$ cat config.mk
export PLATFORM = ihp-sg13g2
export DESIGN_NAME = program_counter_stage
export DESIGN_NICKNAME = d
export VERILOG_FILES = /design/src/rtl/program_counter_stage_pkg.sv /design/src/rtl/program_counter_stage_redirect_buffer.sv /design/src/rtl/program_counter_stage.sv
export SDC_FILE = /design/constraint.sdc
export NUM_CORES = 1
export LEC_CHECK = 0
export ABC_AREA = 1
export BUFFER_PORTS_ARGS = -buffer_cell sg13g2_buf_4
export CAP_MARGIN = 20
export CORE_ASPECT_RATIO = 0.9
export CORE_MARGIN = 25
export CORE_UTILIZATION = 59
export DETAILED_ROUTE_END_ITERATION = 7
export GPL_TIMING_DRIVEN = 0
export HOLD_SLACK_MARGIN = 0.06
export PLACE_DENSITY = 0.95
export SLEW_MARGIN = 20
export SYNTH_ARGS = -nofsm -noshare
export SYNTH_HDL_FRONTEND = slang
export SYNTH_SLANG_ARGS = --single-unit
$ cat constraint.sdc
create_clock -name CLK -period 3.67 [get_ports CLK]
set_input_delay 0.367 -clock CLK [delete_from_list [all_inputs] [get_ports CLK]]
set_output_delay 0.367 -clock CLK [all_outputs]
set_load 0.01 [all_outputs]
$ cat src/rtl/program_counter_stage_pkg.sv
// rtl/program_counter_stage_pkg.sv - shared state encodings and constants for the fetch PC stage
package program_counter_stage_pkg;

  typedef enum logic [1:0] {
    BOOT = 2'd0,
    RUN  = 2'd1,
    HOLD = 2'd2
  } pc_state_e;

  localparam logic HIGH = 1'b1;
  localparam logic LOW  = 1'b0;

  localparam logic [31:0] DEFAULT_RESET_VECTOR = 32'h0000_0000;
  localparam int          DEFAULT_PC_INCREMENT = 4;

  // Instructions are word aligned, so the two address LSBs must be zero.
  function automatic logic is_word_aligned(input logic [1:0] lsbs);
    return (lsbs == 2'b00);
  endfunction

endpackage

$ cat src/rtl/program_counter_stage_redirect_buffer.sv
// rtl/program_counter_stage_redirect_buffer.sv - holds a redirect target that arrived while the stage could not advance
module program_counter_stage_redirect_buffer
  import program_counter_stage_pkg::*;
#(
  parameter int ADDR_WIDTH = 32
) (
  input  logic                  clk,
  input  logic                  rst,
  input  logic                  load,
  input  logic [ADDR_WIDTH-1:0] load_target,
  input  logic                  clear,
  output logic                  pending_valid,
  output logic [ADDR_WIDTH-1:0] pending_target
);

  // Newest redirect overwrites any older one; load wins over clear.
  always_ff @(posedge clk or posedge rst) begin
    if (rst) begin
      pending_valid  <= LOW;
      pending_target <= '0;
    end else if (load) begin
      pending_valid  <= HIGH;
      pending_target <= load_target;
    end else if (clear) begin
      pending_valid  <= LOW;
    end
  end

endmodule

$ cat src/rtl/program_counter_stage.sv
// rtl/program_counter_stage.sv - fetch PC owner with stall hold, redirect buffering and fetch counter (option: PC_MISALIGN_CHECK_EN)
module program_counter_stage
  import program_counter_stage_pkg::*;
#(
  parameter int                    ADDR_WIDTH   = 32,
  parameter logic [ADDR_WIDTH-1:0] RESET_VECTOR = ADDR_WIDTH'(DEFAULT_RESET_VECTOR),
  parameter int                    PC_INCREMENT = DEFAULT_PC_INCREMENT,
  parameter int                    COUNT_WIDTH  = 32
) (
  input  logic                   CLK,
  input  logic                   RST,
  input  logic                   STALL_PROGRAME_COUNTER_STAGE,
  input  logic                   BRANCH_TAKEN,
  input  logic [ADDR_WIDTH-1:0]  BRANCH_TARGET,
  output logic [ADDR_WIDTH-1:0]  PC,
  output logic                   PC_VALID,
  output logic                   FLUSH_FETCH,
  output logic [COUNT_WIDTH-1:0] FETCH_COUNT
`ifdef PC_MISALIGN_CHECK_EN
  ,
  output logic                   MISALIGNED_TARGET,
  output logic [ADDR_WIDTH-1:0]  MISALIGNED_ADDRESS
`endif
);

  localparam logic [ADDR_WIDTH-1:0] WORD_MASK = ~ADDR_WIDTH'(3);

  pc_state_e             state;
  pc_state_e             state_next;
  logic                  advance;
  logic                  misaligned;
  logic                  redirect_req;
  logic                  capture;
  logic                  flush_next;
  logic                  pending_valid;
  logic [ADDR_WIDTH-1:0] pending_target;
  logic [ADDR_WIDTH-1:0] target_word;
  logic [ADDR_WIDTH-1:0] pc_next;

  assign target_word = BRANCH_TARGET & WORD_MASK;

`ifdef PC_MISALIGN_CHECK_EN
  assign misaligned = BRANCH_TAKEN && !is_word_aligned(BRANCH_TARGET[1:0]);
`else
  assign misaligned = LOW;
`endif

  assign redirect_req = BRANCH_TAKEN && !misaligned;
  // A redirect that cannot be applied now (boot cycle or stalled) is parked.
  assign capture      = redirect_req && !advance;

  program_counter_stage_redirect_buffer #(
    .ADDR_WIDTH (ADDR_WIDTH)
  ) u_redirect_buffer (
    .clk            (CLK),
    .rst            (RST),
    .load           (capture),
    .load_target    (target_word),
    .clear          (advance),
    .pending_valid  (pending_valid),
    .pending_target (pending_target)
  );

  // State register.
  always_ff @(posedge CLK or posedge RST) begin
    if (RST) begin
      state <= BOOT;
    end else begin
      state <= state_next;
    end
  end

  // Next state, fetch-valid and advance decision; a release cycle out of HOLD advances like RUN.
  always_comb begin
    state_next = state;
    PC_VALID   = HIGH;
    advance    = LOW;
    case (state)
      BOOT: begin
        PC_VALID   = LOW;
        state_next = RUN;
      end
      RUN: begin
        if (STALL_PROGRAME_COUNTER_STAGE) begin
          state_next = HOLD;
        end else begin
          advance = HIGH;
        end
      end
      HOLD: begin
        if (!STALL_PROGRAME_COUNTER_STAGE) begin
          state_next = RUN;
          advance    = HIGH;
        end
      end
      default: begin
        PC_VALID   = LOW;
        state_next = BOOT;
      end
    endcase
  end

  // Next-PC select: live redirect, then parked redirect, then sequential step.
  always_comb begin
    pc_next    = PC;
    flush_next = LOW;
    if (advance) begin
      if (redirect_req) begin
        pc_next    = target_word;
        flush_next = HIGH;
      end else if (pending_valid) begin
        pc_next    = pending_target;
        flush_next = HIGH;
      end else begin
        pc_next = PC + ADDR_WIDTH'(PC_INCREMENT);
      end
    end
  end

  // PC, flush pulse and accepted-fetch counter.
  always_ff @(posedge CLK or posedge RST) begin
    if (RST) begin
      PC          <= RESET_VECTOR;
      FLUSH_FETCH <= LOW;
      FETCH_COUNT <= '0;
    end else begin
      PC          <= pc_next;
      FLUSH_FETCH <= flush_next;
      if (advance) begin
        FETCH_COUNT <= FETCH_COUNT + COUNT_WIDTH'(1);
      end
    end
  end

`ifdef PC_MISALIGN_CHECK_EN
  // Report rejected redirects and remember the last offending address.
  always_ff @(posedge CLK or posedge RST) begin
    if (RST) begin
      MISALIGNED_TARGET  <= LOW;
      MISALIGNED_ADDRESS <= '0;
    end else begin
      MISALIGNED_TARGET <= misaligned;
      if (misaligned) begin
        MISALIGNED_ADDRESS <= BRANCH_TARGET;
      end
    end
  end
`endif

endmodule
## After elaboration in Yosys (flattened, before gate mapping)

Cells that the tools add are included.

- Reductions and logical operators: 6
- Bitwise operators: 0
- Shifts and indexed selects: 0
- $mul: 0
- Divide/modulo/power cells: 0
- Add/sub/neg operators: 2
- Mux-type cells: 13
- Order comparisons: 0
- Equal/unequal tests: 4

Operator list:

| kind | number |
|---|---|
| $mux 32 | 2 |
| $add 32x1->32 const B | 1 |
| $add 32x3->32 const B | 1 |
| $mux 1 | 8 |
| $pmux 2 s3 | 1 |
| $mux 2 | 2 |
| $ne 2x2->1 const B | 2 |
| $eq 2x1->1 const B | 1 |
| $eq 2x2->1 const B | 1 |
| $logic_not 2->1 | 1 |
| $reduce_and 2->1 | 1 |
| $reduce_bool 2->1 | 1 |
| $reduce_or 2->1 | 1 |
| $logic_and 1x1->1 | 1 |
| $logic_not 1->1 | 1 |

- Word-level logic and storage cells: 31
- Bits of input ports: 36
- Memory bits (read-only): 0
- Memories: 0
- Flip-flop bits (word level): 98
- Bits in latches: 0
- Output and inout port bits: 66
- Bits in writable memories: 0

## Depth between registers and ports, before layout

Gate-level depths: netlist (run 1).

- Word-level depth: 6
- Depth in mapped cells: 17
- Depth with buffers taken out: 16

## Modules after synthesis

Synthesis (run 1) repeated with hierarchy kept, for this count alone.

- Cell total of the unflattened synthesis: 538
- Area, all modules: 9252.3 µm²

By module, submodules not included:

| module | times used | area each (µm²) | sequential area each (µm²) | cells each |
|---|---|---|---|---|
| program_counter_stage | 1 | 6416.4 | 3282.2 | 397 |
| program_counter_stage_redirect_buffer | 1 | 2835.9 | 1616.6 | 141 |

## Worst setup path before layout (run 1)

Ideal clock, no wire load.

- Kind: reg2reg
- From: register PC[2]
- To: register PC[31]
- Required time: 3548 ps
- Path buffers: 0
- Stages on the path, launching flop included: 15
- Library setup time: 122 ps
- Period minus slack after synthesis: 2322 ps
- Data arrival time: 2200 ps
- Slack: 1348 ps
- Cells stage by stage: dfrbpq_1 -> nand3_1 -> nor3_2 -> nand4_1 -> nor3_2 -> nand4_1 -> nor3_2 -> nand4_1 -> nor3_2 -> nand4_1 -> nor3_2 -> nand3_1 -> nand2b_1 -> nand3_1 -> a21oi_2

- Word-level cells in the longest chain between the ends: 3

Ends and longest elaborated chain:

| element | line | source |
|---|---|---|
| from (decl) | program_counter_stage.sv:15 | `output logic [ADDR_WIDTH-1:0] PC,` |
| from (signal assigned) | program_counter_stage.sv:127 | `PC <= pc_next;` |
| $add 32x3->32 | program_counter_stage.sv:115 | `pc_next = PC + ADDR_WIDTH'(PC_INCREMENT);` |
| $mux 32 | program_counter_stage.sv:111 | `end else if (pending_valid) begin` |
| $mux 32 | program_counter_stage.sv:108 | `if (redirect_req) begin` |

No other way between the ends.
A chain may end at the register's enable or synchronous reset.

## Worst setup path after layout (run 1)

Same ends and word-level chain as after synthesis.

==> results of run 1 <==
-- report_power, final --
part / internal (mW) / switching [mW]
Combinational: 0.385 / 0.384
Clock: 0.329 / 0.244
Sequential: 1.76 / 0.147
-- per-layer routing --
metal | up-vias | share of wire, %
Metal4 | 3 | 5.5
Metal1 | 1934 | -
Metal2 | 1900 | 52
Metal3 | 187 | 42
Metal5 | - | 0.16
-- Yosys cell counts --
cell type | number | area (µm²)
a21o_1 | 1 | 12.7
a21oi_1 | 10 | 90.7
a21oi_2 | 1 | 14.5
a221oi_1 | 27 | 392
a22oi_1 | 30 | 325
and2_1 | 2 | 18.1
and3_1 | 2 | 25.4
buf_1 | 21 | 152
buf_4 | 1 | 14.5
dfrbpq_1 | 96 | 4700
inv_1 | 62 | 337
mux2_1 | 30 | 544
nand2_1 | 50 | 363
nand2b_1 | 3 | 27.2
nand3_1 | 31 | 281
nand3b_1 | 1 | 12.7
nand4_1 | 7 | 76.2
nor2_1 | 23 | 167
nor2b_1 | 8 | 72.6
nor3_1 | 6 | 54.4
nor3_2 | 5 | 81.6
nor4_1 | 2 | 21.8
o21ai_1 | 4 | 36.3
tielo | 1 | 7.26
xnor2_1 | 19 | 276
xor2_1 | 7 | 102
-- sequential cells by signal (all words and copies together), names as in the netlist --
name                              flops
FETCH_COUNT                          32
FLUSH_FETCH                           1
PC                                   30
state                                 2
u_redirect_buffer.pending_target     30
u_redirect_buffer.pending_valid       1
-- cell families (layout without fill, tap and decap cells) --
| kind of cell | count (synthesis) | count (layout) | synth area share [%] |
|---|---|---|---|
| flops | 96 | 96 | 57.3 |
| mux | 30 | 30 | 6.63 |
| buf+inv | 84 | 232 | 6.14 |
| simple gates | 140 | 140 | 14.6 |
| compound gates | 73 | 73 | 10.6 |
| xor+xnor | 26 | 26 | 4.60 |
| other cells | 1 | 2 | 0.0884 |
-- area by class of cell --
| cell class | count | area share [%] |
|---|---|---|
| buffer | 22 | 1.63 |
| sequential | 96 | 45.9 |
| inverter | 62 | 3.29 |
| tie | 2 | 0.142 |
| multi-input combinational | 269 | 29.2 |
| timing repair buffer | 131 | 16.1 |
| clock buffer | 17 | 3.82 |
-- path summary, 6_finish.rpt --
| check | cells past startpoint | slack (ps) | from | end |
|---|---|---|---|---|
| setup / recovery | 14 | 540 | PC[2] | PC[31] |
| hold / removal | 2 | 180 | STALL_PROGRAME_COUNTER_STAGE | state[1] |
| setup reg to reg | 14 | 540 | PC[2] | PC[31] |
| hold reg to reg | 1 | 290 | FETCH_COUNT[28] | FETCH_COUNT[28] |
| max in group asynchronous | 5 | 2620 | RST | u_redirect_buffer.pending_target[12] |
| min in group asynchronous | 3 | 470 | RST | u_redirect_buffer.pending_target[31] |
-- critical path, stage by stage, from the launching register on --
cell      delay [ps]
dfrbpq_1         240
nand3_1          210
nor3_2           170
nand4_1          300
nor3_2           190
nand4_1          290
nor3_2           200
nand4_1          300
nor3_2           210
nand4_1          310
nor3_2           210
nand3_1          150
nand2b_1          70
nand3_1           90
a21oi_2           70
-- metrics by stage --
| stage | instance area, µm² | power, mW | instances |
|---|---|---|---|
| final | 10300 | 3.25 | 599 |
| after detailed placement | 9860 | 2.69 | 582 |
| after global placement | 9610 | 2.62 | 547 |
| after CTS | 10300 | 3.26 | 599 |
| after global routing | 10300 | 3.39 | 599 |
| after floorplan | 8220 | 2.26 | 451 |
==> run metrics, run 1 <==
Metal3 wire length 7770 µm; gpl congestion 0.516; Post-DRT Antenna Nets 0; critical path launch point type flop; Critical Path Fanout Max 6; syn avg cell area 18.2 µm²; most common cell after layout, fill and taps aside buf_4; Pwr Density roughly 320 nW/µm²; fraction of layout cells with a size suffix above 1 20.0%; DR iter-0 viols 301; FP Rows 29; outcome complete, but fails checks; Avg WL per Cell just over 30 µm; Post-CTS Setup Bufs 0; clk buf depth 2; Hold Vio Cnt, Final 0; first-pass GRT wire length 28,300 µm; CTS tree built; Metal4 Track Usage GR less than 1%; total gr overflow 0; CORE AREA 13,600 µm²; worst-skew pair later-pin latency 340 ps; Total Wirelength 18,600 µm; fin util between 70% and 80%; VDD IR max 3.35 mV; post-route setup slack around 540 ps; # fillers 553; post-synthesis sequential area ratio 57.3%; max-cap violations 0; hold_ws 184 ps; largest net degree at the start of global routing 17; layer with the highest usage Metal2; Final Max Slew Viols 0; WL Metal2 slightly below 10,000 µm; vias in the first global route 4,040; #FFs+latches synth 96; Metal3 usage 13.2%; Slew HR between 80% and 90%; post-detail-place hpwl 15,100 µm; f_max 319 MHz; chip width 174 µm; Clock Sinks between 90 and 100; via/cell ratio 6.72; Port Buffers 96; ANT cells 0; Worst Hold Class in -> reg; DR vias approximately 4,000; initial antenna violation count 0; Reg clk slew, reported paths 30 ps; gr usage total 8.89%; cts bufs inserted 17; RSZ-0062 raised after global routing no; cts hold-fix bufs 0; DP Worst Slack 642 ps; cts repair resizes 0; multi-input logic area 3000 µm²; Die H 162 µm; # IOs slightly above 100; min cycle time layout roughly 3100 ps; # nets final roughly 640; most frequent cells in the layout buf_4 (98), dfrbpq_1 (96), inv_1 (62), buf_1 (56), nand2_1 (50); area delta synth->final 24.9%; H-tree depth 4; leakage power 286 nW; warning count from the yosys run 1; failing checks fanout limit; Reg area 4700 µm²; Crit. End Element flop; CP Class reg -> reg; max-fanout violation count 1; Die Area 28,200 µm²; synth unique cells 26; Worst Max-Slew Pin Slew 296 ps; period utilization ~85%; Final setup viols 0; CP Data Arrival Time between 3000 and 4000 ps; clk root buf buf_4; Cell Area, Synth between 8000 and 9000 µm²; DR WL Metal4 slightly above 1000 µm; drt first pass iters 5; Metal2 Track Usage GR a little under a quarter; setup TNS 0 ps; Gate Count Post-Synth 450; Tapcells 0; Fin Clk Skew 7.37 ps; Initial Util 60.5%; residual DRC count 0; CP required 3880 ps
Power figures use the tool's default switching activity.
==> run 2: changes to the inputs <==
--- a/config.mk
+++ b/config.mk
@@ -10,7 +10,7 @@
 export CAP_MARGIN = 20
 export CORE_ASPECT_RATIO = 0.9
 export CORE_MARGIN = 25
-export CORE_UTILIZATION = 59
+export CORE_UTILIZATION = 61
 export DETAILED_ROUTE_END_ITERATION = 7
 export GPL_TIMING_DRIVEN = 0
 export HOLD_SLACK_MARGIN = 0.06
@@ -18,4 +18,5 @@
 export SLEW_MARGIN = 20
 export SYNTH_ARGS = -nofsm -noshare
 export SYNTH_HDL_FRONTEND = slang
+export SYNTH_HIERARCHICAL = 1
 export SYNTH_SLANG_ARGS = --single-unit
==> run metrics, run 2 <==
Commonest cells post-synth dfrbpq_1 (100), nand2_1 (87), nand2_2 (65), inv_1 (56), nand3_1 (42); top cell type's share of synthesized area 52.9%; cts bufs inserted 17; DP Worst Slack 1030 ps; clk root buf buf_4; RSZ-0062 raised after global routing no; f_max 365 MHz; count leader, synth dfrbpq_1; cts repair resizes 0; chip width 180 µm; worst-skew pair later-pin latency 340 ps; DR vias 4,682; warning count from the yosys run 4; largest net degree at the start of global routing 17; # IOs about 100; Die H between 150 and 200 µm; Clock Sinks 100; FP Rows 30; critical path launch point type flop; Final Max Slew Viols 0; initial antenna violation count 0; fraction of layout cells with a size suffix above 1 29.8%; Worst Max-Slew Pin Slew about 300 ps; drt first pass iters 4; vias in the first global route 4,632; setup TNS 0 ps; residual DRC count 0; max-fanout violation count 1; Synth area leader dfrbpq_1; Critical Path Fanout Max 4; ANT cells 0; Port Buffers 98; Slew HR 87.8%; most frequent cells in the layout dfrbpq_1 (100), buf_4 (99), nand2_1 (87), inv_1 (68), nand2_2 (65); Crit. End Element flop; CP dominant cell by count nor3_2; CP Data Arrival Time between 2000 and 3000 ps; gpl congestion roughly 0.53; period utilization between 70 and 80%; CP Class reg -> reg; post-route setup slack 931 ps; Avg WL per Cell 31.2 µm; Total Power ~3.6 mW; outcome complete, but fails checks; gr usage total 9.91%; # fillers 544; slowest CP cell nand4_1; post-synthesis sequential area ratio 52.9%; min cycle time layout 2740 ps; Die Area between 30,000 and 40,000 µm²; Post-DRT Antenna Nets 0; synth unique cells 28; clk buf depth 2; total gr overflow 0; leakage power 304 nW; VDD IR max 2.98 mV; Gate Count Post-Synth 538; biggest regs FETCH_COUNT: 32 flops, PC: 32 flops, u_redirect_buffer/pending_target: 32 flops; Fin Clk Skew between 3 and 4 ps; dominant synthesized flop cell dfrbpq_1; failing checks fanout limit; CTS tree built; area delta synth->final 23.4%; placed inst area 11,000 µm²; fin util slightly below 80%; Pwr Density 315 nW/µm²; Hold Vio Cnt, Final 0; most common cell after layout, fill and taps aside dfrbpq_1; via/cell ratio 6.65; syn avg cell area between 15 and 20 µm²; synth top area cells dfrbpq_1 (53%), nand2_2 (7.6%), nand2_1 (6.8%); Initial Util 63.2%; cts hold-fix bufs 0; Total Wirelength 21,900 µm; Cell Area, Synth 9250 µm²; Worst Hold Class in -> reg; # nets final 730; max-cap violations 0; H-tree depth 4; #FFs+latches synth 100; Tapcells 0; design area 11,400 µm²; Final setup viols 0; CP cell instances nand2_2 -> nor3_2 -> nand4_1 -> nor3_2 -> nand4_1 -> nor3_2 -> nand3_1 -> nor3_2 -> nand3_1 -> nor3_2 -> nand3_1 -> nor2_2 -> nand2_1 -> nand2_1 -> nand3_1 -> a21oi_1; CP required 3880 ps; crit-path max cell delay 270 ps; CORE AREA 14,600 µm²; Reg clk slew, reported paths about 40 ps; first-pass GRT wire length 33,500 µm; Post-CTS Setup Bufs 0; post-detail-place hpwl 17,200 µm; DR iter-0 viols 420
run 2: cell count changes in the layout (fill, tap and decap cells not counted), moves of 5 or more:
cell and change:
buf_8 +5, inv_1 +6, mux2_1 -30, nand2_1 +37, nand2_2 +65, nand3_1 +11
nor2b_2 +6
run 2: stage by stage:
step	hold slack, ps	std cells
floorplan	264	539
global route	164	704
global placement	274	637
CTS	181	704
detailed placement	276	675
finish	194	704
run 2: cells by family (layout without fill, tap and decap cells):
| group | count (synthesis) | in the layout | synth area share, % |
|---|---|---|---|
| other cells | 1 | 2 | 0.0784 |
| buf+inv | 83 | 248 | 8.24 |
| flops | 100 | 100 | 52.9 |
| simple gates | 254 | 254 | 25.3 |
| xor+xnor | 26 | 26 | 4.08 |
| compound gates | 74 | 74 | 9.34 |
run 2: routing by layer:
metal	up-vias	wire, µm	track usage, %
Metal4	4	2060	1.31
Metal2	2198	11400	26.3
Metal5	-	30	0
Metal3	270	8460	13.4
Metal1	2210	-	-
run 2: layout make-up:
cell class              instances  area [µm²]  share of cell area [%]
clock inverters                12        65.3                   0.572
plain buffers                  24         408                    3.58
repair buffers                136        1700                    14.9
flip-flops and latches        100        4900                    42.9
clock buffers                  17         392                    3.43
multi-input cells             354        3590                    31.4
inverters                      59         354                    3.10
tie cells                       2        14.5                   0.127
run 2: critical path: cells and delay by family (launching register included):
family	cells	cell delay (ps)
flops	1	240
simple gates	15	2270
compound gates	1	80
run 2: worst paths after layout:
| kind | startpoint | depth (start not counted) | to | slack, ps |
|---|---|---|---|---|
| worst min register to register | FETCH_COUNT[31] | 1 | FETCH_COUNT[31] | 290 |
| min in group asynchronous | RST | 3 | FETCH_COUNT[16] | 470 |
| worst max-delay path | PC[3] | 16 | PC[31] | 930 |
| worst min-delay path | STALL_PROGRAME_COUNTER_STAGE | 2 | state[1] | 190 |
| worst max register to register | PC[3] | 16 | PC[31] | 930 |
| max in group asynchronous | RST | 5 | FETCH_COUNT[12] | 2660 |
run 2: report_power, final:
part           internal, mW  total (mW)  switching, mW
combinational         0.439       0.937          0.498
sequential             1.86        2.03          0.170
clock                 0.339       0.621          0.282
total                  2.64        3.59          0.950
==> run 3: changes to the inputs <==
--- a/config.mk
+++ b/config.mk
@@ -10,11 +10,11 @@
 export CAP_MARGIN = 20
 export CORE_ASPECT_RATIO = 0.9
 export CORE_MARGIN = 25
-export CORE_UTILIZATION = 61
+export CORE_UTILIZATION = 56
 export DETAILED_ROUTE_END_ITERATION = 7
 export GPL_TIMING_DRIVEN = 0
 export HOLD_SLACK_MARGIN = 0.06
-export PLACE_DENSITY = 0.95
+export PLACE_DENSITY = 0.94
 export SLEW_MARGIN = 20
 export SYNTH_ARGS = -nofsm -noshare
 export SYNTH_HDL_FRONTEND = slang
==> constraint.sdc (replaced) <==
create_clock -name CLK -period 2.8 [get_ports CLK]
set_input_delay 0.28 -clock CLK [delete_from_list [all_inputs] [get_ports CLK]]
set_output_delay 0.28 -clock CLK [all_outputs]
set_load 0.01 [all_outputs]
==> run metrics, run 3 (same netlist as run 2, synthesis figures left out) <==
outcome complete, but fails checks; failing checks fanout limit; Final Max Slew Viols 0; fraction of layout cells with a size suffix above 1 30.0%; min cycle time layout 2600 ps; first-pass GRT wire length 32,300 µm; Sw Share 26.1%; period utilization 92.9%; cts hold-fix bufs 0; Die H 172 µm; Total Wirelength between 20,000 and 25,000 µm; CTS tree built; initial antenna violation count 0; leakage power 366 nW; Reg clk slew, reported paths 40 ps; Worst Max-Slew Pin Slew 307 ps; H-tree depth 4; Fin Clk Skew 7.97 ps; drt first pass iters 6; setup TNS 0 ps; chip width 186 µm; CP dominant cell by count nor3_2; gr usage total 9.02%; Final setup viols 0; most common cell after layout, fill and taps aside buf_4; ANT cells 0; CP cell instances nand2_2 -> nor3_2 -> nand4_1 -> buf_4 -> nor3_2 -> nand4_1 -> buf_4 -> nor3_2 -> nand3_1 -> nor3_2 -> nand3_1 -> nor3_2 -> nand3_1 -> buf_4 -> nor2_2 -> nand2_2 -> nand2_1 -> nand3_1 -> a21oi_1; internal power about 3.5 mW; clk root buf buf_4; largest net degree at the start of global routing 17; Post-CTS Setup Bufs 0; sequential power share 56.8%; Die Area between 30,000 and 40,000 µm²; # IOs 102; Slew HR 87.8%; Avg WL per Cell 29.5 µm; DR iter-0 viols between 300 and 400; Psw between 1 and 1.5 mW; hold_ws between 100 and 150 ps; post-detail-place hpwl ~16,000 µm; worst-skew pair later-pin latency 340 ps; vias in the first global route 4,551; cts bufs inserted 17; # nets final 736; Crit. End Element flop; residual DRC count 0; Worst Hold Class in -> reg; combinational fraction of design power between 20% and 30%; Tapcells 0; CP Class reg -> reg; slowest CP cell dfrbpq_1; most frequent cells in the layout buf_4 (102), dfrbpq_1 (100), nand2_1 (87), inv_1 (68), nand2_2 (65); Critical Path Fanout Max 4; Initial Util approximately 59%; biggest regs FETCH_COUNT: 32 flops, PC: 32 flops, u_redirect_buffer/pending_target: 32 flops; CP Data Arrival Time about 2800 ps; clk buf depth 2; Clock Sinks 100; critical path launch point type flop; f_max 384 MHz; area delta synth->final 24.1%; max-fanout violation count 1; DR vias 4,505; crit-path max cell delay 240 ps; Hold Vio Cnt, Final 0; Clock power frac 17.5%; via/cell ratio 6.35; gpl congestion 0.547; max-cap violations 0; Pwr Density 408 nW/µm²; cts repair resizes 0; Port Buffers approximately 100; CORE AREA 15,800 µm²; total gr overflow 0; CP required 3010 ps; Post-DRT Antenna Nets 0; VDD IR max about 5.0 mV; FP Rows 31
run 3: worst paths after layout:
path | start | slack [ps] | endpoint | cells past startpoint
setup / recovery | PC[2] | 200 | PC[28] | 19
hold / removal | STALL_PROGRAME_COUNTER_STAGE | 110 | state[1] | 2
setup reg to reg | PC[2] | 200 | PC[28] | 19
hold reg to reg | FETCH_COUNT[31] | 290 | FETCH_COUNT[31] | 1
max in group asynchronous | RST | 1680 | FETCH_COUNT[21] | 6
min in group asynchronous | RST | 330 | u_redirect_buffer/pending_target[7] | 3
run 3: metrics by stage:
| step | setup slack [ps] | util [%] | power (mW) | std cells | instance area [µm²] |
|---|---|---|---|---|---|
| CTS | 30.4 | 72.2 | 4.69 | 704 | 11400 |
| global placement | 251 | 67.6 | 3.77 | 637 | 10700 |
| finish | 199 | 72.6 | 4.68 | 710 | 11500 |
| detailed placement | 86.3 | 69.3 | 3.86 | 675 | 11000 |
| floorplan | 727 | - | 3.26 | 539 | 9260 |
| global route | -31.1 | 72.6 | 4.90 | 710 | 11500 |
run 3: power by group through the flow:
stage / Sequential [mW] / Clock, mW / Combinational [mW]
floorplan: 2.67 / 0 / 0.583
global placement: 2.66 / 0 / 1.11
detailed placement: 2.67 / 0 / 1.19
CTS: 2.66 / 0.832 / 1.20
global route: 2.70 / 0.887 / 1.32
finish: 2.66 / 0.820 / 1.20
run 3: worst max-delay path: cells and delay by family, from the launching register on:
kind	cells	cell delay, ps
compound gates	1	80
simple gates	15	1830
buf+inv	3	340
flops	1	240
run 3: layout make-up:
cell class                 count  area, µm²
tie                            2       14.5
timing repair buffer         142       1760
sequential                   100       4900
clock inverter                12       65.3
inverter                      59        354
fill                         673       4320
clock buffer                  17        392
multi-input combinational    354       3590
buffer                        24        408
run 3: metal layers:
| layer | share of wire, % | GRT usage, % | wire [µm] |
|---|---|---|---|
| Metal3 | 44 | 14.0 | 9150 |
| Metal4 | 4.5 | 0.358 | 942 |
| Metal2 | 52 | 22.8 | 10800 |
| Metal5 | 0.086 | 0 | 18 |
